This run uses the ASAP7 PDK with modified .lib files. The gates' delay, capacitance and power values were changed, so the results differ from those of the original ASAP7. The other PDK files (.lef, .gds, wire RC) are unchanged.

[src/rtl/fifo_wr_arbiter.sv]
// -----------------------------------------------------------------------------
// fifo_wr_arbiter
// Round-robin arbiter that lets one of N_REQ requesters at a time write a
// burst of words into the write side of a FIFO.
//
// A grant is decided in IDLE and takes effect on the next edge. Each grant
// ends with a release back to IDLE, so there is always at least one IDLE
// cycle between grants. A grant is released when its owner transfers a word
// flagged req_last, or when it transfers its MAX_BURST-th word.
//
// Ports
//   wclk       : clock, all state changes on the rising edge
//   wrst       : asynchronous active-high reset
//   req_valid  : [N_REQ] requester i offers a word
//   req_data   : [N_REQ*DATA_WIDTH] word of requester i at [i*DATA_WIDTH +: DATA_WIDTH]
//   req_last   : [N_REQ] offered word of requester i ends its packet
//   req_ready  : [N_REQ] requester i's word is accepted this cycle
//   wfull      : FIFO full flag
//   winc       : FIFO write enable
//   wdata      : FIFO write data (owner's word while granted, 0 in IDLE)
//   grant      : [N_REQ] one-hot current owner, 0 in IDLE
//   busy       : 1 while a grant is held
//   wr_count   : [16] total words written, wraps
// -----------------------------------------------------------------------------
module fifo_wr_arbiter #(
  parameter int N_REQ      = 4,
  parameter int DATA_WIDTH = 8,
  parameter int MAX_BURST  = 4
) (
  input  logic                        wclk,
  input  logic                        wrst,
  input  logic [N_REQ-1:0]            req_valid,
  input  logic [N_REQ*DATA_WIDTH-1:0] req_data,
  input  logic [N_REQ-1:0]            req_last,
  output logic [N_REQ-1:0]            req_ready,
  input  logic                        wfull,
  output logic                        winc,
  output logic [DATA_WIDTH-1:0]       wdata,
  output logic [N_REQ-1:0]            grant,
  output logic                        busy,
  output logic [15:0]                 wr_count
);

  localparam int IDX_W = $clog2(N_REQ);
  // Wide enough to hold MAX_BURST-1 for MAX_BURST up to 16.
  localparam int CNT_W = 5;

  typedef enum logic {
    ST_IDLE  = 1'b0,
    ST_GRANT = 1'b1
  } state_t;

  state_t               state_r;
  logic [IDX_W-1:0]     g_r;
  logic [IDX_W-1:0]     rr_r;
  logic [CNT_W-1:0]     burst_cnt_r;
  logic [15:0]          wr_count_r;
  logic [N_REQ-1:0]     grant_r;
  logic                 busy_r;

  logic [IDX_W-1:0]     pick_idx_s;
  logic                 pick_found_s;
  logic                 xfer_s;
  logic                 release_s;

  // Reduce an integer position into the requester index range.
  function automatic logic [IDX_W-1:0] wrap_idx(input int v);
    return IDX_W'(v % N_REQ);
  endfunction

  // One-hot vector with only bit idx set.
  function automatic logic [N_REQ-1:0] onehot(input logic [IDX_W-1:0] idx);
    logic [N_REQ-1:0] v;
    v      = {N_REQ{1'b0}};
    v[idx] = 1'b1;
    return v;
  endfunction

  // Round-robin pick: scanning from the farthest offset down to offset 0
  // leaves the valid requester closest to rr as the final choice.
  always_comb begin
    pick_idx_s   = {IDX_W{1'b0}};
    pick_found_s = |req_valid;
    for (int i = N_REQ - 1; i >= 0; i--) begin
      pick_idx_s = req_valid[wrap_idx(int'(rr_r) + i)] ? wrap_idx(int'(rr_r) + i) : pick_idx_s;
    end
  end

  // Transfer and release conditions for the current owner.
  always_comb begin
    xfer_s    = (state_r == ST_GRANT) && req_valid[g_r] && !wfull;
    release_s = xfer_s && (req_last[g_r] || (burst_cnt_r == CNT_W'(MAX_BURST - 1)));
  end

  // Handshake and write-data outputs follow the transfer condition in the same cycle.
  always_comb begin
    req_ready      = {N_REQ{1'b0}};
    req_ready[g_r] = xfer_s;
    winc           = xfer_s;
    if (state_r == ST_GRANT) begin
      wdata = req_data[int'(g_r)*DATA_WIDTH +: DATA_WIDTH];
    end else begin
      wdata = {DATA_WIDTH{1'b0}};
    end
  end

  // Arbitration FSM, burst/word counters and registered grant/busy.
  always_ff @(posedge wclk or posedge wrst) begin
    if (wrst) begin
      state_r     <= ST_IDLE;
      g_r         <= {IDX_W{1'b0}};
      rr_r        <= {IDX_W{1'b0}};
      burst_cnt_r <= {CNT_W{1'b0}};
      wr_count_r  <= 16'h0000;
      grant_r     <= {N_REQ{1'b0}};
      busy_r      <= 1'b0;
    end else begin
      case (state_r)
        ST_IDLE: begin
          if (pick_found_s) begin
            state_r     <= ST_GRANT;
            g_r         <= pick_idx_s;
            burst_cnt_r <= {CNT_W{1'b0}};
            grant_r     <= onehot(pick_idx_s);
            busy_r      <= 1'b1;
          end else begin
            state_r <= ST_IDLE;
          end
        end
        ST_GRANT: begin
          if (xfer_s) begin
            wr_count_r  <= wr_count_r + 16'd1;
            burst_cnt_r <= burst_cnt_r + CNT_W'(1);
            if (release_s) begin
              state_r <= ST_IDLE;
              rr_r    <= wrap_idx(int'(g_r) + 1);
              grant_r <= {N_REQ{1'b0}};
              busy_r  <= 1'b0;
            end else begin
              state_r <= ST_GRANT;
            end
          end else begin
            // Stalled by wfull or an idle owner: hold everything, no pre-emption.
            state_r <= ST_GRANT;
          end
        end
        default: begin
          state_r <= ST_IDLE;
          grant_r <= {N_REQ{1'b0}};
          busy_r  <= 1'b0;
        end
      endcase
    end
  end

  assign grant    = grant_r;
  assign busy     = busy_r;
  assign wr_count = wr_count_r;

endmodule

[config.mk]
export PLATFORM = asap7
export DESIGN_NAME = fifo_wr_arbiter
export DESIGN_NICKNAME = d
export VERILOG_FILES = /design/src/rtl/fifo_wr_arbiter.sv
export SDC_FILE = /design/constraint.sdc
export NUM_CORES = 1
export LEC_CHECK = 0
export BUFFER_PORTS_ARGS = -buffer_cell BUFx2_ASAP7_75t_R
export CAP_MARGIN = 20
export CORE_MARGIN = 2
export CORE_UTILIZATION = 25
export CORNER = TC
export CTS_CLUSTER_DIAMETER = 15
export DETAILED_ROUTE_END_ITERATION = 6
export SKIP_CTS_REPAIR_TIMING = 1
export SLEW_MARGIN = 0
export SYNTH_ARGS = -nofsm -noshare
export SYNTH_HDL_FRONTEND = slang
export SYNTH_SLANG_ARGS = --single-unit
export TC_NLDM_LIB_FILES = /design/modified/asap7sc7p5t_AO_RVT_TT_nldm_211120.lib /design/modified/asap7sc7p5t_INVBUF_RVT_TT_nldm_220122.lib /design/modified/asap7sc7p5t_OA_RVT_TT_nldm_211120.lib /design/modified/asap7sc7p5t_SIMPLE_RVT_TT_nldm_211120.lib /design/modified/asap7sc7p5t_SEQ_RVT_TT_nldm_220123.lib
[constraint.sdc]
# times in ps, capacitances in fF
create_clock -name wclk -period 650 [get_ports wclk]
set_input_delay 162.5 -clock wclk [delete_from_list [all_inputs] [get_ports wclk]]
set_output_delay 162.5 -clock wclk [all_outputs]
set_load 3 [all_outputs]
[asap7_excerpts/config.mk]
# From asap7/config.mk (excerpt)
# A value set with ?= is a default, which the design's own settings replace.
export DONT_USE_CELLS          = *x1p*_ASAP7* *xp*_ASAP7*
export DONT_USE_CELLS          += SDF* ICG*
export PLACE_DENSITY ?= 0.60
export MIN_ROUTING_LAYER       ?= M2
export MIN_CLK_ROUTING_LAYER   ?= M4
export MAX_ROUTING_LAYER       ?= M7
[asap7_excerpts/tech.lef]
# From asap7/lef/asap7_tech_1x_201209.lef (excerpt)
LAYER M2
  TYPE ROUTING ;
  DIRECTION HORIZONTAL ;
  WIDTH 0.018 ;
  PITCH 0.045 0.036 ;
END M2
LAYER M3
  TYPE ROUTING ;
  DIRECTION VERTICAL ;
  PITCH 0.036 ;
  WIDTH 0.018 ;
END M3
LAYER M4
  TYPE ROUTING ;
  DIRECTION HORIZONTAL ;
  PITCH 0.048 ;
  WIDTH 0.024 ;
END M4
LAYER M5
  TYPE ROUTING ;
  DIRECTION VERTICAL ;
  PITCH 0.048 ;
  WIDTH 0.024 ;
END M5
LAYER M6
  TYPE ROUTING ;
  DIRECTION HORIZONTAL ;
  PITCH 0.064 ;
  WIDTH 0.032 ;
END M6
LAYER M7
  TYPE ROUTING ;
  DIRECTION VERTICAL ;
  PITCH 0.064 ;
  WIDTH 0.032 ;
  TYPE ROUTING ;
  DIRECTION VERTICAL ;
END M7
# From asap7/lef/asap7sc7p5t_28_R_1x_220121a.lef (excerpt)
SITE asap7sc7p5t
  CLASS CORE ;
  SIZE 0.054 BY 0.270 ;
END asap7sc7p5t
[asap7_excerpts/setRC.tcl]
# From asap7/setRC.tcl (excerpt)
# kohm/um and fF/um, for estimates until the routed wires are extracted.
set_layer_rc -layer M2 -resistance 4.62311E-02 -capacitance 1.84542E-01
set_layer_rc -layer M3 -resistance 3.63251E-02 -capacitance 1.53955E-01
set_layer_rc -layer M4 -resistance 2.03083E-02 -capacitance 1.89434E-01
set_layer_rc -layer M5 -resistance 1.93005E-02 -capacitance 1.71593E-01
set_layer_rc -layer M6 -resistance 1.18619E-02 -capacitance 1.76146E-01
set_layer_rc -layer M7 -resistance 1.25311E-02 -capacitance 1.47030E-01
set_wire_rc -signal -resistance 3.23151E-02 -capacitance 1.73323E-01
set_wire_rc -clock -resistance 5.13971E-02 -capacitance 1.44549E-01
[asap7_excerpts/modified/cells.lib]
/* modified .lib (not the original values) */
/* Excerpt of the modified library that the flow read. Cells: for some kinds of gate, the type with
   the most instances after synthesis of the first run. It also covers part of the worst setup path
   after synthesis of the first run. Some of that path's arcs have their delay table, with only the
   index points near the path's slews and loads. Where several tables fit an arc's edges, the
   slowest sets its delay; tables that set no delay on this path are left out. The other tables are
   samples, cut to their first index points. Units and nominal conditions, the same in each file,
   are given once. Other cells, attributes and tables are omitted. */
/* /design/modified/asap7sc7p5t_AO_RVT_TT_nldm_211120.lib (modified) */
library (asap7sc7p5t_AO_RVT_TT_nldm_211120) {
  delay_model : table_lookup;
  capacitive_load_unit (1,ff);
  leakage_power_unit : "1pW";
  time_unit : "1ps";
  voltage_unit : "1V";
  nom_voltage : 0.7;
  lu_table_template (delay_template_7x7_x1) {
    variable_1 : input_net_transition;
    variable_2 : total_output_net_capacitance;
  }
  power_lut_template (power_template_7x7_x1) {
    variable_1 : input_transition_time;
    variable_2 : total_output_net_capacitance;
  }
  cell (AO21x1_ASAP7_75t_R) {
    area : 0.08748;
    leakage_power () {
      value : 75.2265;
    }
    pin (Y) {
      direction : output;
      function : "(A1 * A2) + (B)";
      timing () {
        related_pin : "B";
        timing_sense : positive_unate;
        timing_type : combinational;
        when : "(!A1 * A2)";
        cell_fall (delay_template_7x7_x1) {
          index_1 ("5, 10, 20");
          index_2 ("0.72, 1.44");
          values ( \
            "23.0991, 26.4859", \
            "24.4848, 27.872", \
            "27.3253, 30.6899" \
          );
        }
      }
      internal_power () {
        related_pin : "B";
        when : "(!A1 * !A2)";
        rise_power (power_template_7x7_x1) {
          index_1 ("5, 10");
          index_2 ("0.72, 1.44, 2.88");
          values ( \
            "0.106126, 0.110382, 0.113867", \
            "0.101758, 0.105774, 0.109387" \
          );
        }
      }
    }
    pin (A1) {
      direction : input;
      capacitance : 0.539344;
      rise_capacitance : 0.539344;
      fall_capacitance : 0.531055;
    }
    pin (A2) {
      direction : input;
      capacitance : 0.552919;
      rise_capacitance : 0.552919;
      fall_capacitance : 0.552522;
    }
    pin (B) {
      direction : input;
      capacitance : 0.553615;
      rise_capacitance : 0.547575;
      fall_capacitance : 0.553615;
    }
  }
}
/* /design/modified/asap7sc7p5t_INVBUF_RVT_TT_nldm_220122.lib (modified) */
library (asap7sc7p5t_INVBUF_RVT_TT_nldm_211120) {
  lu_table_template (delay_template_7x7_x1) {
    variable_1 : input_net_transition;
    variable_2 : total_output_net_capacitance;
  }
  cell (BUFx2_ASAP7_75t_R) {
    area : 0.0729;
    leakage_power () {
      value : 100.955;
    }
    pin (Y) {
      direction : output;
      function : "A";
      timing () {
        related_pin : "A";
        timing_sense : positive_unate;
        timing_type : combinational;
        cell_fall (delay_template_7x7_x1) {
          index_1 ("20, 40, 80");
          index_2 ("2.88, 5.76, 11.52");
          values ( \
            "34.0603, 40.6597, 53.0812", \
            "42.4454, 49.1562, 61.4977", \
            "54.0318, 61.088, 73.5627" \
          );
        }
      }
    }
    pin (A) {
      direction : input;
      capacitance : 0.438109;
      rise_capacitance : 0.438109;
      fall_capacitance : 0.438069;
    }
  }
  cell (INVx1_ASAP7_75t_R) {
    area : 0.04374;
    leakage_power () {
      value : 43.9966;
    }
    pin (Y) {
      direction : output;
      function : "!A";
      timing () {
        related_pin : "A";
        timing_sense : negative_unate;
        timing_type : combinational;
        cell_rise (delay_template_7x7_x1) {
          index_1 ("5, 10");
          index_2 ("0.72, 1.44, 2.88");
          values ( \
            "10.7752, 15.3524, 24.2978", \
            "13.571, 18.1208, 27.0081" \
          );
        }
      }
    }
    pin (A) {
      direction : input;
      capacitance : 0.750113;
      rise_capacitance : 0.750113;
      fall_capacitance : 0.749773;
    }
  }
}
/* /design/modified/asap7sc7p5t_OA_RVT_TT_nldm_211120.lib (modified) */
library (asap7sc7p5t_OA_RVT_TT_nldm_211120) {
  lu_table_template (delay_template_7x7_x1) {
    variable_1 : input_net_transition;
    variable_2 : total_output_net_capacitance;
  }
  cell (OA211x2_ASAP7_75t_R) {
    area : 0.11664;
    leakage_power () {
      value : 96.6521;
    }
    pin (Y) {
      direction : output;
      function : "(A1 * B * C) + (A2 * B * C)";
      timing () {
        related_pin : "B";
        timing_sense : positive_unate;
        timing_type : combinational;
        when : "(A1 * A2 * C)";
        cell_fall (delay_template_7x7_x1) {
          index_1 ("10, 20, 40");
          index_2 ("1.44, 2.88, 5.76");
          values ( \
            "68.5138, 76.0333, 87.919", \
            "74.6526, 82.1357, 94.1021", \
            "88.7737, 96.1579, 108.219" \
          );
        }
      }
    }
    pin (A1) {
      direction : input;
      capacitance : 0.561306;
      rise_capacitance : 0.555591;
      fall_capacitance : 0.561306;
    }
    pin (A2) {
      direction : input;
      capacitance : 0.594444;
      rise_capacitance : 0.594149;
      fall_capacitance : 0.594444;
    }
    pin (B) {
      direction : input;
      capacitance : 0.452884;
      rise_capacitance : 0.452884;
      fall_capacitance : 0.445681;
    }
    pin (C) {
      direction : input;
      capacitance : 0.465122;
      rise_capacitance : 0.465122;
      fall_capacitance : 0.455234;
    }
  }
}
/* /design/modified/asap7sc7p5t_SIMPLE_RVT_TT_nldm_211120.lib (modified) */
library (asap7sc7p5t_SIMPLE_RVT_TT_nldm_211120) {
  lu_table_template (delay_template_7x7_x1) {
    variable_1 : input_net_transition;
    variable_2 : total_output_net_capacitance;
  }
  power_lut_template (power_template_7x7_x1) {
    variable_1 : input_transition_time;
    variable_2 : total_output_net_capacitance;
  }
  cell (AND2x2_ASAP7_75t_R) {
    area : 0.08748;
    leakage_power () {
      value : 136.305;
    }
    pin (Y) {
      direction : output;
      function : "(A * B)";
      timing () {
        related_pin : "A";
        timing_sense : positive_unate;
        timing_type : combinational;
        cell_fall (delay_template_7x7_x1) {
          index_1 ("20, 40");
          index_2 ("1.44, 2.88");
          values ( \
            "40.6714, 45.6504", \
            "51.2963, 56.4187" \
          );
        }
      }
    }
    pin (A) {
      direction : input;
      capacitance : 0.439827;
      rise_capacitance : 0.439827;
      fall_capacitance : 0.427794;
    }
    pin (B) {
      direction : input;
      capacitance : 0.478953;
      rise_capacitance : 0.478683;
      fall_capacitance : 0.478953;
    }
  }
  cell (NAND2x1_ASAP7_75t_R) {
    area : 0.08748;
    leakage_power () {
      value : 52.9166;
    }
    pin (Y) {
      direction : output;
      function : "(!A) + (!B)";
      timing () {
        related_pin : "A";
        timing_sense : negative_unate;
        timing_type : combinational;
        cell_rise (delay_template_7x7_x1) {
          index_1 ("5, 10");
          index_2 ("0.72, 1.44, 2.88");
          values ( \
            "14.8393, 19.0781, 27.3456", \
            "17.2923, 21.6702, 29.9102" \
          );
        }
      }
    }
    pin (A) {
      direction : input;
      capacitance : 1.0595;
      rise_capacitance : 1.0595;
      fall_capacitance : 1.02075;
    }
    pin (B) {
      direction : input;
      capacitance : 1.05965;
      rise_capacitance : 1.05806;
      fall_capacitance : 1.05965;
    }
  }
  cell (NOR2x1_ASAP7_75t_R) {
    area : 0.08748;
    leakage_power () {
      value : 38.5695;
    }
    pin (Y) {
      direction : output;
      function : "(!A * !B)";
      timing () {
        related_pin : "A";
        timing_sense : negative_unate;
        timing_type : combinational;
        cell_rise (delay_template_7x7_x1) {
          index_1 ("5, 10, 20");
          index_2 ("0.72, 1.44, 2.88");
          values ( \
            "15.6685, 20.4051, 29.7361", \
            "18.2069, 22.9809, 32.3605", \
            "22.2372, 27.5494, 36.9793" \
          );
        }
      }
    }
    pin (A) {
      direction : input;
      capacitance : 1.08147;
      rise_capacitance : 1.04084;
      fall_capacitance : 1.08147;
    }
    pin (B) {
      direction : input;
      capacitance : 1.09855;
      rise_capacitance : 1.09855;
      fall_capacitance : 1.09589;
    }
  }
  cell (OR2x2_ASAP7_75t_R) {
    area : 0.08748;
    pin (Y) {
      direction : output;
      function : "(A) + (B)";
      timing () {
        related_pin : "B";
        timing_sense : positive_unate;
        timing_type : combinational;
        cell_fall (delay_template_7x7_x1) {
          index_1 ("5, 10");
          index_2 ("1.44, 2.88");
          values ( \
            "39.7953, 45.8152", \
            "42.1727, 48.1644" \
          );
        }
      }
    }
    pin (A) {
      direction : input;
      capacitance : 0.445911;
      rise_capacitance : 0.436003;
      fall_capacitance : 0.445911;
    }
    pin (B) {
      direction : input;
      capacitance : 0.458272;
      rise_capacitance : 0.458272;
      fall_capacitance : 0.457212;
    }
  }
  cell (OR4x1_ASAP7_75t_R) {
    area : 0.10206;
    leakage_power () {
      value : 44.4134;
    }
    pin (Y) {
      direction : output;
      function : "(A) + (B) + (C) + (D)";
    }
    pin (A) {
      direction : input;
      capacitance : 0.524634;
      rise_capacitance : 0.524634;
      fall_capacitance : 0.521398;
    }
    pin (B) {
      direction : input;
      capacitance : 0.485632;
      rise_capacitance : 0.476145;
      fall_capacitance : 0.485632;
    }
    pin (C) {
      direction : input;
      capacitance : 0.482044;
      rise_capacitance : 0.472586;
      fall_capacitance : 0.482044;
    }
    pin (D) {
      direction : input;
      capacitance : 0.499164;
      rise_capacitance : 0.488217;
      fall_capacitance : 0.499164;
    }
  }
  cell (TIEHIx1_ASAP7_75t_R) {
    area : 0.04374;
    leakage_power () {
      value : 0.491026;
    }
    pin (H) {
      direction : output;
      function : "1";
    }
  }
  cell (XNOR2x2_ASAP7_75t_R) {
    area : 0.16038;
    leakage_power () {
      value : 113.538;
    }
    pin (Y) {
      direction : output;
      function : "(A * B) + (!A * !B)";
      timing () {
        related_pin : "A";
        timing_sense : positive_unate;
        timing_type : combinational;
        when : "B";
        cell_rise (delay_template_7x7_x1) {
          index_1 ("5, 10");
          index_2 ("1.44, 2.88, 5.76");
          values ( \
            "25.0254, 29.2488, 36.5017", \
            "26.3449, 30.5677, 37.8221" \
          );
        }
      }
      internal_power () {
        related_pin : "B";
        when : "!A";
        rise_power (power_template_7x7_x1) {
          index_1 ("5, 10, 20");
          index_2 ("1.44, 2.88");
          values ( \
            "0.651289, 0.661714", \
            "0.646024, 0.656016", \
            "0.63827, 0.648262" \
          );
        }
      }
    }
    pin (A) {
      direction : input;
      capacitance : 0.826757;
      rise_capacitance : 0.823134;
      fall_capacitance : 0.826757;
    }
    pin (B) {
      direction : input;
      capacitance : 0.799296;
      rise_capacitance : 0.799296;
      fall_capacitance : 0.710404;
    }
  }
}
/* /design/modified/asap7sc7p5t_SEQ_RVT_TT_nldm_220123.lib (modified) */
library (asap7sc7p5t_SEQ_RVT_TT_nldm_220123) {
  lu_table_template (delay_template_7x7) {
    variable_1 : input_net_transition;
    variable_2 : total_output_net_capacitance;
  }
  power_lut_template (passive_power_template_7x1) {
    variable_1 : input_transition_time;
  }
  cell (DFFASRHQNx1_ASAP7_75t_R) {
    area : 0.37908;
    leakage_power () {
      value : 164.476;
    }
    pin (QN) {
      direction : output;
      function : "IQN";
      timing () {
        related_pin : "CLK";
        timing_sense : non_unate;
        timing_type : rising_edge;
        cell_fall (delay_template_7x7) {
          index_1 ("5, 10");
          index_2 ("0.72, 1.44");
          values ( \
            "82.1366, 91.2688", \
            "84.8236, 93.9769" \
          );
        }
      }
    }
    pin (CLK) {
      direction : input;
      capacitance : 0.398093;
      rise_capacitance : 0.398093;
      fall_capacitance : 0.396543;
      internal_power () {
        when : "(!D * !RESETN * !SETN * !QN)";
        rise_power (passive_power_template_7x1) {
          index_1 ("5, 10");
          values ( \
            "0.320417, 0.31693" \
          );
        }
      }
    }
    pin (D) {
      direction : input;
      capacitance : 0.483044;
      rise_capacitance : 0.483044;
      fall_capacitance : 0.480529;
    }
    pin (RESETN) {
      direction : input;
      capacitance : 0.636219;
      rise_capacitance : 0.636219;
      fall_capacitance : 0.634099;
    }
    pin (SETN) {
      direction : input;
      capacitance : 0.928327;
      rise_capacitance : 0.926426;
      fall_capacitance : 0.928327;
    }
    ff (IQN,IQNN) {
      clear : "!SETN";
      clocked_on : "CLK";
      next_state : "!D";
      preset : "!RESETN";
    }
  }
}
# results with the modified .lib
After elaboration in Yosys (flattened, before gate mapping) --
Cells that the tools add are included.
Storage, ports and cells: output and inout bits 34, word-level logic and storage cells 77, bits of input ports 43, bits in latches 0, ROM bits 0, RAM bits 0, flip-flop bits (word level) 31, memories 0
Operators by class: div/mod/pow operators 0, order comparisons 8, reduce and logical (&&, ||, !) cells 13, muxes and demuxes 36, equal/unequal tests 4, $mul 0, add/subtract/negate cells 6, bitwise gates (word level) 2, shift-type cells 1
Operators by type and width (count):
- indexed part select 32 x 6 -> 8 bit | 1
- < comparator 2 x 3 -> 1 bit (second input constant) | 6
- adder 16 x 1 -> 16 bit (second input constant) | 1
- two-way mux 1 bit | 14
- binary-select mux 1 bit (select 2 bit) | 6
- two-way mux 4 bit | 3
- two-way mux 5 bit | 2
- case mux 5 bit (2 select lines) | 1
- two-way mux 2 bit | 4
- two-way mux 8 bit | 1
- case mux 4 bit (2 select lines) | 1
- AND reduction 2 bit | 3
- AND reduction 3 bit | 2
- adder 5 x 1 -> 5 bit (second input constant) | 1
- equality test 5 x 2 -> 1 bit (second input constant) | 1
- logical AND 1 bit | 5
- adder 2 x 1 -> 2 bit (second input constant) | 2
- adder 2 bit (second input constant) | 2
- bitwise AND 4 bit | 1
- demux 1 bit (select 2 bit) | 2
- >= comparator 2 x 1 -> 1 bit (second input constant) | 2
- inequality test 2 x 1 -> 1 bit (second input constant) | 2
- case mux 1 bit (2 select lines) | 2
- OR reduction 4 bit | 1
- 4 further kinds | 4

Longest topological paths before layout --
Gate-level depths: netlist of the first run.
depth after elaboration 13, mapped depth 8, gate-level depth less buffers 5

Worst setup path after synthesis of the first run --
Ideal clock, no wire load.
path kind register to output, start point register g_r[0], end point output wdata[0], required time 487.5 ps, arrival 344.1 ps, buffers on the path 2, cell stages (with the launch flop) 7, setup slack 143.4 ps, cells stage by stage DFFASRHQNx1 -> BUFx2 -> BUFx2 -> AND2x2 -> AO21x1 -> OR2x2 -> OA211x2
Between the ends: word-level cells in the longest chain between the ends 2
RTL lines:
- start, declared | RTL line 54 | logic [IDX_W-1:0] g_r;
- start signal, assigned | RTL line 111 | g_r <= {IDX_W{1'b0}};
- start signal, assigned | RTL line 122 | g_r <= pick_idx_s;
- indexed part select 32 x 6 -> 8 bit | RTL line 101 | wdata = req_data[int'(g_r)*DATA_WIDTH +: DATA_WIDTH];
- two-way mux 8 bit | RTL line 100 | if (state_r == ST_GRANT) begin
- end, declared | RTL line 38 | output logic [DATA_WIDTH-1:0] wdata,
Every way passes these cells.

Worst setup path after layout of the first run --
start point register g_r[0], end point output wdata[2]
The elaborated chain is that of the path after synthesis.

Use of the excerpt's cells after synthesis of the first run --
Cells by type:
- INVx1 | count 37, area of all instances 1.618 um2
- DFFASRHQNx1 | count 31, area of all instances 11.751 um2
- AO21x1 | count 27, area of all instances 2.362 um2
- AND2x2 | count 25, area of all instances 2.187 um2
- BUFx2 | count 18, area of all instances 1.312 um2
- XNOR2x2 | count 14, area of all instances 2.245 um2
- OA211x2 | count 12, area of all instances 1.400 um2
- OR4x1 | count 11, area of all instances 1.123 um2
- OR2x2 | count 10, area of all instances 0.875 um2
- NOR2x1 | count 5, area of all instances 0.437 um2
- NAND2x1 | count 4, area of all instances 0.350 um2
- TIEHIx1 | count 1, area of all instances 0.044 um2
- types not in the excerpt (13) | count 46, area of all instances 5.103 um2
- all cells | count 241, area of all instances 30.808 um2

Worst setup path after synthesis of the first run, arc by arc --
Ideal clock, no wire load.
Launch: path kind register to output, clock arrival at the launching flip-flop 0.0 ps
Arc by arc:
- DFFASRHQNx1 | timing arc CLK -> QN, edges rise -> fall, input slew 0.0 ps, load capacitance 0.44 fF, cell delay 75.9 ps
- BUFx2 | timing arc A -> Y, edges fall -> fall, input slew 29.3 ps, load capacitance 5.64 fF, cell delay 44.3 ps
- BUFx2 | timing arc A -> Y, edges fall -> fall, input slew 29.9 ps, load capacitance 4.68 fF, cell delay 42.4 ps
- AND2x2 | timing arc A -> Y, edges fall -> fall, input slew 26.1 ps, load capacitance 0.55 fF, cell delay 40.8 ps
- AO21x1 | timing arc B -> Y, edges fall -> fall, input slew 12.0 ps, load capacitance 0.46 fF, cell delay 23.8 ps
- OR2x2 | timing arc B -> Y, edges fall -> fall, input slew 9.5 ps, load capacitance 0.45 fF, cell delay 37.8 ps
- OA211x2 | timing arc B -> Y, edges fall -> fall, input slew 14.2 ps, load capacitance 3.00 fF, cell delay 79.1 ps
End of the path: arrival 344.1 ps, required time 487.5 ps, setup slack 143.4 ps

# results with the modified .lib
==> impl_metrics.ini, run 1 <==
[detailed_routing]
vias = 2443
antenna_left = 0
dr.pass1.iters = 3
wl_m2_um = 279
wirelength_um = 759
m3WireLength_um = 307
dr_wl_m4_um = 153
routedWlPerCell_um = 1.80
dr.first_iter.drc_count = 33
avgViaCountPerCell = 5.80
drc = 0

[critical_path]
endpoint = wdata[2]
ff2ff_path_depth = 5
worstPathArrival_ps = 463
path_cells = BUFx3, AND2x2, AO21x1, OR2x2, OA211x2, BUFx2
reg2reg_slack_ps = 100
critPathKind = flop to primary output
r2r-start = wr_count[1]
critPathMaxStageDelay_ps = 102
r2r-end = wr_count[15]
slowest_stage = DFFASRHQNx1
required_ps = 488
startpoint = g_r[0]
worstPathMaxFanout = 26
cp-end-kind = primary output
cp.depth = 6
crit_family = flip-flops
cp-start-kind = flop
crit_buf_inv = 2

[yosys]
syn_inst = 241
ys_ff_latch = 31
synthFlopType = DFFASRHQNx1
ys_seq_area_share_pct = 38.1
synth_comb_area_leader = simple AND/OR/NAND/NOR gates
synth_area_per_cell_um2 = 0.128
synthArstFlopShare_pct = 100
ys.warnings.count = 1
synth-xor-area-share_pct = 8.38
synth-compound-area-share_pct = 21.1
synthAdderAreaFrac_pct = 0
synthesis.area_um2 = 30.8
yosys.area_share.simple_pct = 22.3
synth.distinct_cells = 25

[timing]
fmax_ghz = 1.60
min_period_over_period_pct = 96.3
period_needed_ps = 626
setup_viol = 0
skew_ps = 3.43
finalHoldViolations = 0
slew_viol_final = 0
slew_headroom_pct = 45.7
rsz0062_at_grt = no
worst_slew_pin_slew_ps = 174

[floorplan]
die-area_um2 = 228
core_um2 = 119
io_pins = 77
initial_core_util_pct = 25.9
rows = 40
fp.dieH_um = 15.1
die_width_um = 15.1

[cells_and_area]
fin_nets = 383
fillers = 635
layout_commonest_cell = BUFx2
final_cell_mix = BUFx2 (77), INVx1 (36), DFFASRHQNx1 (31), TIEHIx1 (31), AO21x1 (27)
drive_gt1_share_pct = 46.3
stdcell_count = 421
fin_util_pct = 33.5
layout-area-overhead-vs-synth_pct = 29.2
num_antenna_cells = 0

[clocking]
cts_root_buffer = BUFx4
numCtsBuffers = 5
cts.clk_slew.worst_paths_ps = 23
cts_buffer_depth = 2
htree_levels = 2
clock_latency_ps = 67
cts_tree = built
clock-sinks = 31

[placement]
io_buffers = 76
place_hpwl_um = 611
gp_congestion = 0.569
dp.cells = 413

[pwr]
vdd_drop_max_mv = 2.07
powerDensity_nw_per_um2 = 9200
p_leak_nw = 18.8

[status]
status = completed

[global_route]
gr-total-overflow = 0
track_usage_pct = 3.98
grt_max_degree = 32
grt_pass1_wl_um = 1190
grt_pass1_vias = 2317

[hold_path]
hp-class = flop to flop

[run]
max-cap-violations = 0
==> worst min-delay path by stage <==
stage,from,cells after the start,endpoint
2_1_floorplan,busy,1,busy
3_3_place_gp,busy,1,busy
3_5_place_dp,busy,1,busy
4_1_cts,busy,1,busy
5_1_grt,busy,1,busy
6_report,busy,1,busy
==> layout make-up <==
cell class / count / area, µm² / share of cell area (%)
clock buffer: 8 / 0.816 / 2.05
inverter: 37 / 1.63 / 4.10
multi-input combinational: 153 / 15.9 / 40.0
sequential: 31 / 11.8 / 29.5
tap: 80 / 2.33 / 5.86
tie: 31 / 1.36 / 3.41
timing repair buffer: 81 / 5.98 / 15.0
==> layer usage <==
layer | vias to the layer above | GRT usage, % | part of all wire (%)
M1 | 972 | - | -
M2 | 1294 | 7.95 | 37
M3 | 155 | 6.82 | 40
M4 | 22 | 4.24 | 20
M5 | 0 | 0.755 | 2.4
M6 | 0 | 0 | 0
M7 | - | 0 | 0
==> logic make-up (layout without fill, tap and decap cells) <==
family	count (synthesis)	in the layout
DFF	31	31
buffers and inverters	56	126
and+or+nand+nor	75	75
xor gates and xnor gates	16	16
other	1	31
AOI/OAI and AO/OA	62	62
==> Yosys cell counts, types with 2 or more instances <==
cell type / count / share of area [%]
OA211x2: 12 / 4.5
XNOR2x2: 14 / 7.3
DFFASRHQNx1: 31 / 38
OAI21x1: 6 / 2.3
OR4x1: 11 / 3.6
BUFx2: 18 / 4.3
AO22x1: 3 / 1.3
OR5x1: 5 / 1.9
OA21x2: 6 / 2.0
AO32x1: 4 / 1.5
AO21x1: 27 / 7.7
OR3x1: 8 / 2.3
INVx1: 37 / 5.3
AOI22x1: 2 / 0.95
OR2x2: 10 / 2.8
AND3x1: 7 / 2.0
AND2x2: 25 / 7.1
NAND2x1: 4 / 1.1
NOR2x1: 5 / 1.4
==> flip-flops by register name (all words and copies together), names as in the netlist <==
register     cells
wr_count        16
burst_cnt_r      5
grant            4
g_r              2
rr_r             2
busy             1
state_r          1
==> report_power, final <==
part | switching [W] | total [W] | internal, W
sequential | 0.0000209 | 0.000106 | 0.0000849
combinational | 0.0000999 | 0.000219 | 0.000119
clock | 0.0000165 | 0.0000415 | 0.0000250
total | 0.000137 | 0.000366 | 0.000229
==> per-stage QoR <==
step | setup slack [ps] | area [µm²] | hold WS (ps) | power [W] | TNS [ps]
after global placement | 76.7 | 39.0 | 90.3 | 0.000327 | 0
after floorplan | 143 | 32.1 | 86.5 | 0.000290 | 0
final | 24.4 | 39.8 | 88.6 | 0.000366 | 0
after global routing | 11.5 | 39.8 | 93.6 | 0.000383 | 0
after CTS | -17.5 | 39.8 | 89.5 | 0.000370 | -138
after detailed placement | 63.9 | 39.0 | 90.3 | 0.000328 | 0
(Power assumes the default switching activity.)
==> run 2, diff against run 1 <==
CORE_ASPECT_RATIO = 1.75   (was unset)
# results with the modified .lib
==> run 2 against run 1 <==
Compared with the run above: routed wire length up 4.0%; setup slack better by 3.2 ps; first-iteration DRC count up 82%; cell area up 1.7%; via count up 0.37%; count of clock-buffer cells in the layout unchanged; register-to-register slack worse by 2 ps; fmax up 0.52%; sequential cell count unchanged; critical path type unchanged.
==> impl_metrics.ini, run 2 (same netlist as run 1, synthesis figures left out) <==
[timing]
min_period_over_period_pct = 95.8
slew_headroom_pct = 40.1
fmax_ghz = 1.61
skew_ps = 3.78
worst_slew_pin_slew_ps = 192
slew_viol_final = 0
setup_viol = 0
finalHoldViolations = 0
rsz0062_at_grt = no
hold_ws_ps = 88.9
period_needed_ps = 622
tns_ps = 0

[detailed_routing]
dr.first_iter.drc_count = 60
wirelength_um = 789
dr.pass1.iters = 4
drc = 0
vias = 2452
routedWlPerCell_um = 1.77
avgViaCountPerCell = 5.50
antenna_left = 0

[cells_and_area]
fin_nets = 382
stdcell_count = 446
layout-area-overhead-vs-synth_pct = 31.4
fin_util_pct = 34.0
layout_commonest_cell = BUFx2
final_cell_mix = BUFx2 (77), INVx1 (35), DFFASRHQNx1 (31), TIEHIx1 (31), AO21x1 (27)
drive_gt1_share_pct = 46.5
largest_reg_flops = 16
num_antenna_cells = 0

[clocking]
clock_latency_ps = 68
cts_tree = built
numCtsBuffers = 5
cts.clk_slew.worst_paths_ps = 23
cts_buffer_depth = 2
htree_levels = 2
clock-sinks = 31
cts_root_buffer = BUFx4

[pwr]
power_switching_w = 0.000139
p_int_w = 0.000229
p_comb_share_pct = 59.7
powerDensity_nw_per_um2 = 9080
seq_power_share_pct = 28.8
clkPwrFrac_pct = 11.5
vdd_drop_max_mv = 1.49
p_leak_nw = 18.8
swShare_pct = 37.7

[global_route]
grt_max_degree = 32
track_usage_pct = 4.25
grt_pass1_vias = 2428
grt_pass1_wl_um = 1250
gr-total-overflow = 0

[floorplan]
rows = 53
die-area_um2 = 232
io_pins = 77
initial_core_util_pct = 25.9
core_um2 = 119
fp.dieH_um = 18.7
die_width_um = 12.4

[critical_path]
cp-start-kind = flop
worstPathMaxFanout = 26
worstPathArrival_ps = 460
cp-end-kind = primary output
required_ps = 488
critPathKind = flop to primary output

[hold_path]
hp-class = flop to flop

[status]
status = completed

[run]
max-cap-violations = 0

[placement]
gp_congestion = 0.543
io_buffers = 76
place_hpwl_um = 645
dp.cells = 438
## run 2: power groups by stage
stage	Sequential [W]	Clock, W	Combinational [W]
after floorplan	0.000100	0	0.000190
after global placement	0.000107	0	0.000221
after detailed placement	0.000108	0	0.000222
after CTS	0.000106	0.0000430	0.000223
after global routing	0.000108	0.0000446	0.000231
final	0.000106	0.0000423	0.000219
## run 2: worst max-delay path, cell delays in order, from the launching register on
cell,delay (ps)
DFFASRHQNx1,101
BUFx3,58
AND2x2,57
AO21x1,25
OR2x2,41
OA211x2,67
BUFx2,38
## run 2: path summary, 6_finish.rpt
check | startpoint | endpoint | slack (ps) | cells after the start
min | busy | busy | 89 | 1
max | g_r[0] | wdata[4] | 28 | 6
max in group asynchronous | wrst | grant[3] | 483 | 2
min reg2reg | busy | busy | 89 | 1
min in group asynchronous | wrst | wr_count[14] | 118 | 2
max reg2reg | wr_count[1] | wr_count[15] | 98 | 5
## run 2: stage by stage
step	setup slack (ps)	total power, W	area, µm²
2_1_floorplan	143	0.000290	32.1
3_3_place_gp	72.4	0.000328	39.7
3_5_place_dp	63.9	0.000330	39.7
4_1_cts	-18.3	0.000372	40.5
5_1_grt	9.77	0.000384	40.5
6_report	27.6	0.000368	40.5
## run 2: per-layer routing
metal | wire [µm] | track usage, %
M3 | 391 | 8.67
M5 | 22 | 1.13
M7 | 0 | 0
M6 | 0 | 0
M4 | 120 | 3.49
M2 | 254 | 7.55
## run 2: cell type report
cell class	instances	area [µm²]
Clock buffer	8	0.816
Fill cell	620	78.5
Inverter	37	1.65
Multi-Input combinational cell	153	15.9
Sequential cell	31	11.8
Tap cell	106	3.09
Tie cell	31	1.36
Timing Repair Buffer	80	5.89
